`config.mk`:
```
export PLATFORM = ihp-sg13g2
export DESIGN_NAME = coherence_arbiter
export DESIGN_NICKNAME = d
export VERILOG_FILES = /design/src/rtl/cpu_types_pkg.sv /design/src/rtl/rr_arbiter.sv /design/src/rtl/coherence_arbiter.sv
export SDC_FILE = /design/constraint.sdc
export NUM_CORES = 1
export LEC_CHECK = 0
export ABC_AREA = 1
export ABC_CLOCK_PERIOD_IN_PS = 1310
export BUFFER_PORTS_ARGS = -buffer_cell sg13g2_buf_2
export CAP_MARGIN = 5
export CORE_ASPECT_RATIO = 1.4
export CORE_MARGIN = 20
export CORE_UTILIZATION = 42
export DETAILED_ROUTE_END_ITERATION = 6
export GPL_TIMING_DRIVEN = 1
export PLACE_DENSITY = 0.95
export SYNTH_ARGS = -nofsm -noshare
export SYNTH_HDL_FRONTEND = slang
export SYNTH_SLANG_ARGS = --single-unit
```
`constraint.sdc`:
```
create_clock -name CLK -period 1.31 [get_ports CLK]
set_input_delay 0.262 -clock CLK [delete_from_list [all_inputs] [get_ports CLK]]
set_output_delay 0.262 -clock CLK [all_outputs]
set_load 0.03 [all_outputs]
```
`src/rtl/cpu_types_pkg.sv`:
```
// ---------------------------------------------------------------------------
// cpu_types_pkg
// Shared types for the multicore memory system: the data word, the RAM
// status encoding, the coherence arbiter state encoding and the default
// number of cores.
// ---------------------------------------------------------------------------
package cpu_types_pkg;

    localparam int CPUS_DEFAULT = 2;

    typedef logic [31:0] word_t;

    typedef enum logic [1:0] {
        FREE   = 2'd0,
        BUSY   = 2'd1,
        ACCESS = 2'd2,
        ERROR  = 2'd3
    } ramstate_t;

    typedef enum logic [2:0] {
        IDLE   = 3'd0,
        SNOOP  = 3'd1,
        C2C    = 3'd2,
        MEMRD  = 3'd3,
        MEMWB  = 3'd4,
        IFETCH = 3'd5
    } arb_state_t;

endpackage

```
`src/rtl/rr_arbiter.sv`:
```
// ---------------------------------------------------------------------------
// rr_arbiter
// Round-robin pick over an N-wide request vector. The search starts at the
// pointer, which sits one past the most recently completed grant.
// Ports:
//   CLK, nRST  clock and asynchronous active-low reset
//   req        request vector
//   advance    strobe: the transaction for done_idx has completed
//   done_idx   index of the completed grant (pointer moves past it)
//   grant      index of the chosen requester (valid when any is high)
//   any        at least one request is present
// ---------------------------------------------------------------------------
module rr_arbiter
    import cpu_types_pkg::*;
#(
    parameter int N  = CPUS_DEFAULT,
    parameter int IW = (N > 1) ? $clog2(N) : 1
) (
    input  logic          CLK,
    input  logic          nRST,
    input  logic [N-1:0]  req,
    input  logic          advance,
    input  logic [IW-1:0] done_idx,
    output logic [IW-1:0] grant,
    output logic          any
);

    logic [IW-1:0] ptr;
    int            idx;

    // Pointer moves only when the owner's transaction is acknowledged, so a
    // stalled transaction keeps its place in the rotation.
    always_ff @(posedge CLK or negedge nRST) begin
        if (!nRST) begin
            ptr <= '0;
        end else if (advance) begin
            if (int'(done_idx) >= N - 1) begin
                ptr <= '0;
            end else begin
                ptr <= IW'(int'(done_idx) + 1);
            end
        end
    end

    // First requester found walking forward from the pointer, with wrap.
    always_comb begin
        grant = '0;
        any   = 1'b0;
        idx   = 0;
        for (int off = 0; off < N; off++) begin
            idx = int'(ptr) + off;
            if (idx >= N) begin
                idx = idx - N;
            end
            if (!any && req[idx]) begin
                any   = 1'b1;
                grant = IW'(idx);
            end
        end
    end

endmodule

```
`src/rtl/coherence_arbiter.sv`:
```
// ---------------------------------------------------------------------------
// coherence_arbiter
// Shares one RAM port between CPUS cores (icache + dcache each) and runs a
// snoop for every dcache read so a modified copy in another core is
// forwarded cache-to-cache and written back at the same time.
// Ports:
//   CLK, nRST                       clock, asynchronous active-low reset
//   iREN/iaddr -> iwait/iload       icache request and response per core
//   dREN/dWEN/daddr/dstore          dcache request, address, write data
//   ccwrite/cctrans                 requester coherence intent/status
//   dwait/dload                     dcache response per core
//   ccwait/ccinv/ccsnoopaddr        snoop command to the other cores
//   ramstate/ramload                RAM status and read data
//   ramREN/ramWEN/ramaddr/ramstore  RAM command
// ---------------------------------------------------------------------------
module coherence_arbiter
    import cpu_types_pkg::*;
#(
    parameter int CPUS = CPUS_DEFAULT
) (
    input  logic                 CLK,
    input  logic                 nRST,
    input  logic [CPUS-1:0]      iREN,
    input  logic [CPUS-1:0][31:0] iaddr,
    output logic [CPUS-1:0]      iwait,
    output logic [CPUS-1:0][31:0] iload,
    input  logic [CPUS-1:0]      dREN,
    input  logic [CPUS-1:0]      dWEN,
    input  logic [CPUS-1:0][31:0] daddr,
    input  logic [CPUS-1:0][31:0] dstore,
    input  logic [CPUS-1:0]      ccwrite,
    input  logic [CPUS-1:0]      cctrans,
    output logic [CPUS-1:0]      dwait,
    output logic [CPUS-1:0][31:0] dload,
    output logic [CPUS-1:0]      ccwait,
    output logic [CPUS-1:0]      ccinv,
    output logic [CPUS-1:0][31:0] ccsnoopaddr,
    input  ramstate_t            ramstate,
    input  logic [31:0]          ramload,
    output logic                 ramREN,
    output logic                 ramWEN,
    output logic [31:0]          ramaddr,
    output logic [31:0]          ramstore
);

    localparam int IW = (CPUS > 1) ? $clog2(CPUS) : 1;

    arb_state_t    state, next_state;
    logic [IW-1:0] owner_d, owner_i, snooper;
    logic [IW-1:0] d_grant, i_grant, snoop_idx;
    logic          d_any, i_any, snoop_hit;
    logic          ram_ack, d_adv, i_adv;

    // The requester's transition status does not influence arbitration.
    logic          unused_cctrans;
    assign unused_cctrans = ^cctrans;

    assign ram_ack = (ramstate == ACCESS);
    assign d_adv   = ram_ack && (state == C2C || state == MEMRD || state == MEMWB);
    assign i_adv   = ram_ack && (state == IFETCH);

    rr_arbiter #(.N(CPUS), .IW(IW)) u_darb (
        .CLK(CLK), .nRST(nRST), .req(dREN | dWEN), .advance(d_adv),
        .done_idx(owner_d), .grant(d_grant), .any(d_any)
    );

    rr_arbiter #(.N(CPUS), .IW(IW)) u_iarb (
        .CLK(CLK), .nRST(nRST), .req(iREN), .advance(i_adv),
        .done_idx(owner_i), .grant(i_grant), .any(i_any)
    );

    // State register.
    always_ff @(posedge CLK or negedge nRST) begin
        if (!nRST) begin
            state <= IDLE;
        end else begin
            state <= next_state;
        end
    end

    // Owners are latched at the decision point so that a request dropped
    // mid-transaction still completes toward the core that was granted.
    always_ff @(posedge CLK or negedge nRST) begin
        if (!nRST) begin
            owner_d <= '0;
            owner_i <= '0;
            snooper <= '0;
        end else begin
            if (state == IDLE) begin
                if (d_any) begin
                    owner_d <= d_grant;
                end else if (i_any) begin
                    owner_i <= i_grant;
                end
            end
            if (state == SNOOP) begin
                snooper <= snoop_idx;
            end
        end
    end

    // Next state. A snooped core holding a modified copy answers by raising
    // its own dWEN during SNOOP; the lowest such core supplies the data.
    always_comb begin
        next_state = state;
        snoop_hit  = 1'b0;
        snoop_idx  = '0;
        for (int j = 0; j < CPUS; j++) begin
            if (IW'(j) != owner_d && dWEN[j] && !snoop_hit) begin
                snoop_hit = 1'b1;
                snoop_idx = IW'(j);
            end
        end
        case (state)
            IDLE: begin
                if (d_any) begin
                    next_state = dWEN[d_grant] ? MEMWB : SNOOP;
                end else if (i_any) begin
                    next_state = IFETCH;
                end
            end
            SNOOP: next_state = snoop_hit ? C2C : MEMRD;
            C2C, MEMRD, MEMWB, IFETCH: begin
                if (ram_ack) begin
                    next_state = IDLE;
                end
            end
            default: next_state = IDLE;
        endcase
    end

    // Outputs. Strobes depend only on state so BUSY/FREE/ERROR hold them
    // steady; the wait releases are gated by the ACCESS acknowledgement.
    always_comb begin
        ramREN      = 1'b0;
        ramWEN      = 1'b0;
        ramaddr     = '0;
        ramstore    = '0;
        dwait       = '1;
        iwait       = '1;
        dload       = '0;
        iload       = '0;
        ccwait      = '0;
        ccinv       = '0;
        ccsnoopaddr = '0;
        if (state == SNOOP || state == C2C || state == MEMRD) begin
            for (int j = 0; j < CPUS; j++) begin
                if (IW'(j) != owner_d) begin
                    ccwait[j]      = 1'b1;
                    ccinv[j]       = ccwrite[owner_d];
                    ccsnoopaddr[j] = daddr[owner_d];
                end
            end
        end
        case (state)
            C2C: begin
                ramWEN         = 1'b1;
                ramaddr        = daddr[snooper];
                ramstore       = dstore[snooper];
                dload[owner_d] = dstore[snooper];
                if (ram_ack) begin
                    dwait[owner_d] = 1'b0;
                    dwait[snooper] = 1'b0;
                end
            end
            MEMRD: begin
                ramREN         = 1'b1;
                ramaddr        = daddr[owner_d];
                dload[owner_d] = ramload;
                if (ram_ack) begin
                    dwait[owner_d] = 1'b0;
                end
            end
            MEMWB: begin
                ramWEN   = 1'b1;
                ramaddr  = daddr[owner_d];
                ramstore = dstore[owner_d];
                if (ram_ack) begin
                    dwait[owner_d] = 1'b0;
                end
            end
            IFETCH: begin
                ramREN         = 1'b1;
                ramaddr        = iaddr[owner_i];
                iload[owner_i] = ramload;
                if (ram_ack) begin
                    iwait[owner_i] = 1'b0;
                end
            end
            default: begin
            end
        endcase
    end

endmodule

```
==> impl_metrics.env, run 1 <==
export IMPL_toolErrorMsg="[ERROR DPL-0033] detailed placement checks failed during check placement."
export IMPL_cts_sinks=8
export IMPL_cts_root_buf="buf_8"
export IMPL_synth_xor_area_frac=0.00165
export IMPL_syn_nets=1217
export IMPL_h_tree_depth=1
export IMPL_die_x_um=162
export IMPL_start_util=0.433
export IMPL_seq_area_frac_synth=0.0447
export IMPL_dp_hpwl_um=38800
export IMPL_clockBufferDepth=2
export IMPL_synth_cell_area_um2=8780
export IMPL_pin_count=504
export IMPL_synth_area_per_cell_um2=8.97
export IMPL_synth_comb_area_leader="simple AND/OR/NAND/NOR gates"
export IMPL_synth_cell_types=23
export IMPL_synth_area_mux_share=0
export IMPL_numCtsBuffers=3
export IMPL_yosys_warnings=1
export IMPL_haltStage="global routing"
export IMPL_outcome="aborted with a tool error"
export IMPL_endpoint_type="primary output"
export IMPL_synth_compound_area_frac=0.309
export IMPL_portBuffers=501
export IMPL_ys_ff_latch=8
export IMPL_gp_congestion=0.658
export IMPL_yosys_area_share_simple=0.419
export IMPL_crit_endpoint="ramaddr[12]"
export IMPL_rows=44
export IMPL_die_h_um=211
export IMPL_antenna_found_initial=0
export IMPL_hold_buffers=0
export IMPL_synthCells=979
export IMPL_grt_start_max_net_pins=10
## kinds of logic after synthesis
group,Yosys count
xor+xnor,1
buf+inv,228
flops,8
simple gates,474
compound gates,268
## repair_timing
item / CTS
gates resized for setup: 217
pin swaps: 23
cloned: 0
setup buffers: 35
setup endpoints to repair: 245
## stage by stage
step	util	cell area (um2)	setup slack, ns	TNS, ns	cells
after floorplan	-	8780	0.0513	0	979
after CTS	0.777	15700	-0.131	-9.52	1584
after global placement	0.684	13900	-0.0101	-0.0166	1548
after detailed placement	0.684	13900	-0.0881	-2.54	1548
## cells in the mapped netlist
library cell,instances,area (um2)
o21ai_1,169,1530
nor2_1,156,1130
a22oi_1,65,705
nor3_1,3,27.2
buf_4,12,174
inv_2,6,43.5
inv_4,3,32.7
buf_1,15,109
nor2_2,23,250
inv_1,140,762
nand2_1,215,1560
and2_1,1,9.07
nor2b_1,68,617
nand3_1,2,18.1
buf_8,27,637
a21oi_1,4,36.3
nand2_2,4,43.5
xor2_1,1,14.5
a21o_1,1,12.7
dfrbpq_1,8,392
buf_2,25,227
a21oi_2,29,421
nand2b_1,2,18.1
==> run 2, diff against run 1 <==
- CORE_ASPECT_RATIO: 1.4 -> unset
- CORE_UTILIZATION: 42 -> 40
- PLACE_DENSITY: 0.95 -> unset
- PLACE_DENSITY_LB_ADDON: unset -> 0.15
==> run 2 against run 1 <==
Compared with the run above: the flow now finishes, with violations (setup timing); synthesized cell count unchanged; area after synthesis unchanged.
==> impl_metrics.env, run 2 <==
export IMPL_outcome="complete, but fails checks"
export IMPL_violations="setup timing"
export IMPL_rsz0062_at_grt="true"
export IMPL_p_total_mw=13.5
export IMPL_synth_area_per_cell_um2=8.97
export IMPL_start_kind="flip-flop"
export IMPL_finalWorstSetupSlack_ns=-0.179
export IMPL_timing_rr_end="u_iarb.ptr"
export IMPL_setup_viol=169
export IMPL_clk_pin_slew_ns=0.03
export IMPL_n_antenna_cell=0
export IMPL_hold_path_class="in2reg"
export IMPL_fin_crit_sh=1.14
export IMPL_rows=38
export IMPL_dp_hpwl_um=37800
export IMPL_portBuffers=501
export IMPL_ant_nets=0
export IMPL_fmax_ghz=0.671
export IMPL_nNetsFinal=1818
export IMPL_h_tree_depth=1
export IMPL_syn_nets=1217
export IMPL_finalMaxSlewViolations=0
export IMPL_cp_slowest_cell="dfrbpq_2"
export IMPL_first_global_vias=8087
export IMPL_yosys_warnings=1
export IMPL_vias_per_cell=6.06
export IMPL_reg2reg_slack_ns=0.17
export IMPL_fin_util=0.810
export IMPL_hold_buffers=0
export IMPL_seq_area_frac_synth=0.0447
export IMPL_worstMarginPinSlew_ns=0.235
export IMPL_cap_violations=0
export IMPL_cts_sinks=8
export IMPL_clockBufferDepth=2
export IMPL_gp_congestion=0.679
export IMPL_cpMostUsedCell="buf_8"
export IMPL_endpoint_kind="output pin"
export IMPL_timing_slew_headroom=0.906
export IMPL_antenna_found_initial=0
export IMPL_dr_pass1_iters=5
export IMPL_grtUsagemetal2=0.378
export IMPL_numCtsBuffers=3
export IMPL_cts_root_buf="buf_8"
export IMPL_largest_reg_flops=3
export IMPL_min_path_cells=3
export IMPL_cp_top_family="buffers and inverters"
export IMPL_die_area_um2=35400
export IMPL_synth_area_leaders="nand2_1, o21ai_1, nor2_1"
export IMPL_synth_top_area_share=0.178
export IMPL_synth_cell_area_um2=8780
export IMPL_synthCells=979
export IMPL_gr_usage_metal4=0.00691
export IMPL_taps=0
export IMPL_fanout_violations=0
export IMPL_ys_flop_type="dfrbpq_1"
export IMPL_path_buf_inv=4
export IMPL_power_per_cell_area_nw_per_um2=785
export IMPL_ys_ff_latch=8
export IMPL_min_period_ns=1.49
export IMPL_cp_cell_sequence="inv_2 -> nor2_2 -> nand2_2 -> buf_8 -> buf_8 -> a21oi_2 -> nor2b_1 -> buf_2"
export IMPL_pin_count=504
export IMPL_hold_violations=0
export IMPL_min_to="owner_i"
export IMPL_critPathMaxFanout=8
export IMPL_leakage_nw=493
export IMPL_finClkSkew_ns=0.00153
export IMPL_wl_per_cell_um=32.6
export IMPL_grt_start_max_net_pins=9
export IMPL_first_iter_violations=900
export IMPL_die_h_um=188
export IMPL_synth_cell_types=23
export IMPL_cts_tree="done"
export IMPL_vias=9556
export IMPL_synth_largest_area_cell="nand2_1"
export IMPL_critical_path_required_ns=1.05
export IMPL_cpPeakStageDelay_ns=0.20
export IMPL_grt_overflow=0
export IMPL_core_area_um2=21200
export IMPL_r2r_start="state[1]"
export IMPL_ys_top_cells_by_count="nand2_1, o21ai_1, nor2_1"
export IMPL_grt_busiest_layer="Metal2"
export IMPL_grt_use_metal3=0.253
export IMPL_synth_most_common_cell="nand2_1"
export IMPL_routed_wl_um=51400
export IMPL_drive_gt1_frac=0.523
export IMPL_vdd_drop_max_uv=21100
export IMPL_path_class="reg2out"
export IMPL_worst_hold_startpoint="iREN[1]"
export IMPL_mostFrequentLayoutCell="buf_2"
export IMPL_grt_pass1_wl_um=62100
export IMPL_die_x_um=188
export IMPL_start_util=0.413
export IMPL_insertion_delay_ns=0.13
export IMPL_syn2layout_area_growth_pct=95.9
export IMPL_regMostFlops="state"
export IMPL_final_cell_mix="buf_2, nand2_1, o21ai_1"
export IMPL_drc=0
export IMPL_reg2reg_depth=10
export IMPL_grt_usage=0.156
export IMPL_crit_arrival_ns=1.23
-- run 2: cell counts after synthesis --
No cell type changed its count.
-- run 2: cell families after synthesis --
kind of cell              count (synthesis)  synth area share
xor gates and xnor gates                  1           0.00165
DFF                                       8            0.0447
buffers and inverters                   228             0.226
AOI/OAI and AO/OA                       268             0.309
and+or+nand+nor                         474             0.419
-- run 2: what timing repair did --
action                                  in CTS  in global routing
endpoints found under the setup margin     225                242
gates cloned                                 0                  0
pin swaps                                   20                 19
setup buffers                                9                 15
resized for setup                          150                355
-- run 2: tightest hold or removal path, delay by kind of cell --
family	cells	cell delay (ns)
buffers and inverters	1	0.06
AO/OA/AOI/OAI	2	0.09
-- run 2: layout make-up --
| cell class | count | area (um2) |
|---|---|---|
| Clock buffer | 3 | 70.8 |
| Fill cell | 833 | 4040 |
| Inverter | 149 | 902 |
| Multi-Input combinational cell | 743 | 6930 |
| Sequential cell | 8 | 401 |
| Timing Repair Buffer | 675 | 8890 |
-- run 2: per-stage QoR --
step	area, um2	TNS (ns)	setup WS (ns)	std cells	hold slack (ns)
3_3_place_gp	13700	-0.123	-0.0197	1550	0.287
4_1_cts	14800	-7.03	-0.0745	1563	0.315
3_5_place_dp	13700	-0.442	-0.0473	1551	0.308
5_1_grt	17200	-26.01	-0.271	1578	0.327
6_report	17200	-10.93	-0.179	1578	0.319
2_1_floorplan	8780	0	0.0513	979	0.269
-- run 2: per-layer routing --
metal	vias to the layer above	routed length (um)
Metal1	4280	-
Metal2	4493	23800
Metal3	759	21700
Metal4	24	5870
Metal5	-	119
-- run 2: worst max path at each step --
stage	startpoint	end	slack, ns	depth (start not counted)
final	state[1]	dload[4]	-0.18	8
after CTS	state[1]	dload[9]	-0.07	8
after detailed placement	snooper	dload[41]	-0.05	9
after global routing	state[1]	dload[4]	-0.27	8
after global placement	state[1]	ramaddr[3]	-0.02	9
after floorplan	state[1]	ramstore[10]	0.05	9
-- run 2: power breakdown --
part | switching [mW] | internal (mW)
clock network | 0.0818 | 0.168
registers | 0.0676 | 0.498
logic | 6.76 | 5.93
(Power assumes the default switching activity.)
==> run 3, diff against run 2 <==
--- a/config.mk
+++ b/config.mk
@@ -18,2 +18,3 @@
 export SYNTH_HDL_FRONTEND = slang
+export SYNTH_HIERARCHICAL = 1
 export SYNTH_SLANG_ARGS = --single-unit
--- a/constraint.sdc
+++ b/constraint.sdc
@@ -3,2 +3,2 @@
 set_output_delay 0.262 -clock CLK [all_outputs]
-set_load 0.03 [all_outputs]
+set_load 0.02 [all_outputs]
==> run 3 against run 2 <==
Compared with the run above: the run still ends with setup timing unresolved; power fell by 20%; clock skew fell by 0.0012 ns; final cell count rose by 0.19%; global-route usage barely moved; area after synthesis fell by 3.0%; clock power fell by 5%; register-to-register slack barely moved; sequential cell count did not move; final area fell by 7.4%; die area fell by 2.4%; largest cell class unchanged.
==> impl_metrics.env, run 3 <==
export IMPL_outcome="complete, but fails checks"
export IMPL_violations="setup timing"
export IMPL_grt_pass1_wl_um=60000
export IMPL_vias_per_cell=5.64
export IMPL_vdd_drop_max_uv=24400
export IMPL_wl_per_cell_um=29.9
export IMPL_grt_overflow=0
export IMPL_gp_congestion=0.675
export IMPL_routed_wl_um=47300
export IMPL_die_h_um=186
export IMPL_dp_cells=1549
export IMPL_path_class="reg2out"
export IMPL_yosys_warnings=5
export IMPL_insertion_delay_ns=0.12
export IMPL_clk_pin_slew_ns=0.02
export IMPL_power_switching_mw=5.52
export IMPL_seq_area_frac_synth=0.0460
export IMPL_syn_nets=1224
export IMPL_stdcell_count=1581
export IMPL_stdcell_area_um2=15900
export IMPL_finClkSkew_ns=0.000357
export IMPL_synth_most_common_cell="nand2_1"
export IMPL_synthCells=986
export IMPL_cts_sinks=8
export IMPL_cts_tree="done"
export IMPL_dr_pass1_iters=5
export IMPL_fin_crit_sh=1.12
export IMPL_finalWorstSetupSlack_ns=-0.162
export IMPL_metal4_length_um=3560
export IMPL_cts_root_buf="buf_8"
export IMPL_h_tree_depth=1
export IMPL_min_period_ns=1.47
export IMPL_clockPowerShare=0.022
export IMPL_taps=0
export IMPL_power_per_cell_area_nw_per_um2=682
export IMPL_ys_ff_latch=8
export IMPL_drc=0
export IMPL_start_kind="flip-flop"
export IMPL_n_antenna_cell=0
export IMPL_timing_slew_headroom=0.934
export IMPL_portBuffers=501
export IMPL_combPwrFrac=0.927
export IMPL_ant_nets=0
export IMPL_start_util=0.419
export IMPL_fmax_ghz=0.679
export IMPL_nNetsFinal=1821
export IMPL_numCtsBuffers=3
export IMPL_clockBufferDepth=2
export IMPL_cap_violations=0
export IMPL_pwr_share_seq=0.051
export IMPL_placed_cell_area_um2=13700
export IMPL_setup_viol=175
export IMPL_wl_metal3_um=20400
export IMPL_final_cell_mix="buf_2, nand2_1, o21ai_1"
export IMPL_synth_largest_area_cell="nand2_1"
export IMPL_hold_path_class="reg2reg"
export IMPL_fanout_violations=0
export IMPL_wirelength_metal2_um=23300
export IMPL_syn2layout_area_growth_pct=87.1
export IMPL_mostFrequentLayoutCell="buf_2"
export IMPL_hold_violations=0
export IMPL_antenna_found_initial=0
export IMPL_first_global_vias=7957
export IMPL_ys_flop_type="dfrbpq_1"
export IMPL_largest_reg_flops=3
export IMPL_synth_cell_area_um2=8510
export IMPL_die_x_um=186
export IMPL_critical_path_required_ns=1.05
export IMPL_core_area_um2=20300
export IMPL_crit_arrival_ns=1.21
export IMPL_die_area_um2=34600
export IMPL_switching_share=0.508
export IMPL_critPathMaxFanout=8
export IMPL_pin_count=504
export IMPL_grt_usage=0.156
export IMPL_grt_start_max_net_pins=9
export IMPL_drive_gt1_frac=0.495
export IMPL_vias=8916
export IMPL_synth_cell_types=22
export IMPL_leakage_nw=449
export IMPL_hold_buffers=0
export IMPL_worstMarginPinSlew_ns=0.166
export IMPL_rsz0062_at_grt="true"
export IMPL_rows=37
export IMPL_ys_top_cells_by_count="nand2_1, nor2_1, o21ai_1"
export IMPL_internal_power_mw=5.34
export IMPL_endpoint_kind="output pin"
export IMPL_dp_slack_ns=-0.124
export IMPL_first_iter_violations=739
export IMPL_synth_area_leaders="nand2_1, o21ai_1, nor2_1"
export IMPL_dp_hpwl_um=37900
export IMPL_finalMaxSlewViolations=0
export IMPL_synth_top_area_share=0.185
export IMPL_synth_area_per_cell_um2=8.63
export IMPL_regMostFlops="state"
run 3: worst paths after layout:
path                       slack, ns  depth (start not counted)       start    endpoint
max                            -0.16                          9    state[1]   dload[39]
min                             0.29                          2  u_iarb/ptr  u_iarb/ptr
max reg2reg                     0.17                         10    state[2]  u_darb/ptr
min reg2reg                     0.29                          2  u_iarb/ptr  u_iarb/ptr
max in group asynchronous       0.89                          1        nRST     owner_d
min in group asynchronous       0.40                          1        nRST  u_iarb/ptr
run 3: critical path, stage by stage (launching register included):
cell and delay (ns):
dfrbpq_2 0.21, inv_4 0.04, nor2_2 0.11, nand2_2 0.10, buf_8 0.11, buf_16 0.08
buf_16 0.08, a21oi_2 0.10, nor2b_2 0.16, buf_8 0.10
run 3: repair_timing:
| action | in CTS | in global routing |
|---|---|---|
| setup buffers | 13 | 17 |
| endpoints found under the setup margin | 218 | 251 |
| hold endpoints to repair | 0 | 0 |
| pin swaps | 12 | 26 |
| resized for setup | 107 | 176 |
run 3: kinds of logic (layout without fill, tap and decap cells):
family / after synthesis / after routing / synth area share
AND/OR/NAND/NOR: 477 / 477 / 0.428
flip-flops: 8 / 8 / 0.0460
buffers and inverters: 233 / 828 / 0.207
AO/OA/AOI/OAI: 268 / 268 / 0.319
run 3: metal layers:
layer / vias up / GRT usage / part of all wire
Metal2: 4122 / 0.379 / 0.49
Metal5: - / 0 / 0.00053
Metal4: 7 / 0.00707 / 0.075
Metal1: 4279 / - / -
Metal3: 508 / 0.251 / 0.43
run 3: power by group through the flow:
stage / Sequential (mW) / Clock, mW / Combinational, mW
3_5_place_dp: 0.554 / 0 / 8.15
4_1_cts: 0.547 / 0.232 / 8.65
6_report: 0.558 / 0.237 / 10.1
3_3_place_gp: 0.553 / 0 / 8.04
5_1_grt: 0.567 / 0.248 / 10.7
2_1_floorplan: 0.508 / 0 / 5.00
run 3: metrics by stage:
stage               total power, mW  setup TNS, ns  utilization  hold slack, ns
finish                         10.9         -10.25        0.783           0.286
global route                   11.5         -26.96        0.783           0.297
CTS                            9.42          -4.70        0.713           0.287
detailed placement             8.71          -2.06        0.673           0.281
global placement               8.60              0        0.672           0.279
floorplan                      5.51              0            -           0.268
run 3: cell type report:
cell class	instances	area, um2
fillers	961	4410
repair buffers	672	7790
inverters	153	933
multi-input cells	745	6730
flip-flops and latches	8	401
clock buffers	3	70.8
==> run 4, diff against run 3 <==
- BUFFER_PORTS_ARGS: -buffer_cell sg13g2_buf_2 -> unset
- DONT_BUFFER_PORTS: unset -> 1
==> run 4 against run 3 <==
Compared with the run above: critical path type unchanged; clock-buffer cell count did not move; largest power group unchanged; setup slack better by 0.019 ns; sequential share of layout area rose by 0.34 points; via count shrank 11%; wire length is 9.1% lower; hold slack worse by 0.051 ns; sequential power is essentially flat; final area shrank 12%; critical path depth is 1 higher; largest cell class is now multi-input gates; the run still ends with setup timing unresolved.
==> impl_metrics.env, run 4 (synthesized netlist as in run 3, its figures left out) <==
export IMPL_outcome="complete, but fails checks"
export IMPL_violations="setup timing"
export IMPL_start_kind="flip-flop"
export IMPL_regMostFlops="state"
export IMPL_cpMostUsedCell="buf_16"
export IMPL_final_setup_tns_ns=-7.55
export IMPL_wl_per_cell_um=32.9
export IMPL_path_class="reg2out"
export IMPL_cap_violations=0
export IMPL_gp_congestion=0.675
export IMPL_hold_violations=0
export IMPL_n_antenna_cell=0
export IMPL_clockBufferDepth=2
export IMPL_core_area_um2=20300
export IMPL_first_iter_violations=571
export IMPL_vias_per_cell=6.12
export IMPL_die_x_um=186
export IMPL_cp_cell_sequence="inv_4 -> nor2_2 -> nand2_2 -> buf_8 -> buf_16 -> buf_16 -> buf_1 -> a21oi_2 -> nor2b_1 -> buf_2"
export IMPL_rsz0062_at_grt="true"
export IMPL_h_tree_depth=1
export IMPL_setup_viol=188
export IMPL_wirelength_metal2_um=21300
export IMPL_hold_path_class="in2async"
export IMPL_metal4_length_um=2870
export IMPL_leakage_nw=549
export IMPL_cpPeakStageDelay_ns=0.20
export IMPL_mostFrequentLayoutCell="buf_2"
export IMPL_vdd_drop_max_uv=18700
export IMPL_reg2reg_slack_ns=0.04
export IMPL_largest_reg_flops=3
export IMPL_die_area_um2=34600
export IMPL_clk_pin_slew_ns=0.02
export IMPL_grt_start_max_net_pins=9
export IMPL_finClkSkew_ns=0.000337
export IMPL_numCtsBuffers=3
export IMPL_final_cell_mix="buf_2, nand2_1, o21ai_1"
export IMPL_cp_slowest_cell="dfrbpq_2"
export IMPL_ant_nets=0
export IMPL_taps=0
export IMPL_r2r_start="state[1]"
export IMPL_die_h_um=186
export IMPL_power_per_cell_area_nw_per_um2=734
export IMPL_grt_pass1_wl_um=54500
export IMPL_first_global_vias=6954
export IMPL_dp_slack_ns=-0.169
export IMPL_hold_buffers=0
export IMPL_grt_overflow=0
export IMPL_fin_crit_sh=1.11
export IMPL_highest_layer="Metal5"
export IMPL_min_period_ns=1.45
export IMPL_cts_sinks=8
export IMPL_finalMaxSlewViolations=0
export IMPL_cts_tree="done"
export IMPL_crit_arrival_ns=1.19
export IMPL_fanout_violations=0
export IMPL_grt_usage=0.142
export IMPL_pin_count=504
export IMPL_timing_slew_headroom=0.905
export IMPL_critical_path_required_ns=1.05
export IMPL_placed_cell_area_um2=11100
export IMPL_wl_metal3_um=18800
export IMPL_drive_gt1_frac=0.442
export IMPL_timing_rr_end="state[1]"
export IMPL_rows=37
export IMPL_finalWorstSetupSlack_ns=-0.144
export IMPL_routed_wl_um=43000
export IMPL_vias=7977
export IMPL_nNetsFinal=1544
export IMPL_endpoint_kind="output pin"
export IMPL_whs_ns=0.235
export IMPL_dp_hpwl_um=34700
export IMPL_insertion_delay_ns=0.12
export IMPL_critPathMaxFanout=8
export IMPL_fmax_ghz=0.688
export IMPL_reg2reg_depth=13
export IMPL_drc=0
export IMPL_p_total_mw=10.3
export IMPL_worstMarginPinSlew_ns=0.238
export IMPL_portBuffers=0
export IMPL_syn2layout_area_growth_pct=64.3
export IMPL_cts_root_buf="buf_8"
export IMPL_start_util=0.419
export IMPL_dr_pass1_iters=5
export IMPL_stdcell_area_um2=14000
export IMPL_antenna_found_initial=0
[run 4: cell count changes in the layout (fill, tap and decap cells not counted), moves of 4 or more]
cell / change
nor2_1: -59
buf_4: -14
nor2b_2: -4
buf_1: +16
nor2b_1: +4
buf_16: +4
nor2_2: +59
nand2_1: -32
buf_8: +17
buf_2: -300
nand2_2: +32
[run 4: per-layer routing]
layer | up-vias | global-route usage
Metal3 | 461 | 0.230
Metal2 | 3771 | 0.349
Metal1 | 3743 | -
Metal4 | 2 | 0.00262
Metal5 | - | 0
[run 4: stage by stage]
stage	utilization	std cells
final	0.687	1304
after global routing	0.687	1304
after CTS	0.588	1276
after detailed placement	0.546	1261
after global placement	0.546	1260
after floorplan	-	986
[run 4: area by class of cell]
type                       instances  area, um2
timing repair buffer             395       5560
inverter                         153        894
sequential                         8        399
fill                            1054       6360
multi-input combinational        745       7060
clock buffer                       3       70.8
[run 4: how the worst max path moves through the flow]
stage,endpoint,cells past startpoint,from
floorplan,ramstore[10],8,state[2]
global placement,ramaddr[3],8,state[1]
detailed placement,dload[63],10,state[1]
CTS,dload[63],10,state[1]
global route,dload[31],10,state[1]
finish,dload[31],10,state[1]
[run 4: what timing repair did]
action                                  in CTS  in global routing
pin swaps                                   27                 48
resized for setup                          142                244
setup buffers                               12                 28
endpoints found under the setup margin     241                243
[run 4: where the power goes]
group / internal (mW) / total, mW / switching (mW)
Sequential: 0.485 / 0.559 / 0.0743
Clock: 0.168 / 0.233 / 0.0650
Combinational: 4.26 / 9.48 / 5.21
[run 4: critical path, delay by kind of cell, from the launching register on]
| kind | cells | cell delay [ns] |
|---|---|---|
| buffers and inverters | 6 | 0.50 |
| and+or+nand+nor | 3 | 0.30 |
| DFF | 1 | 0.20 |
| AOI/OAI and AO/OA | 1 | 0.07 |
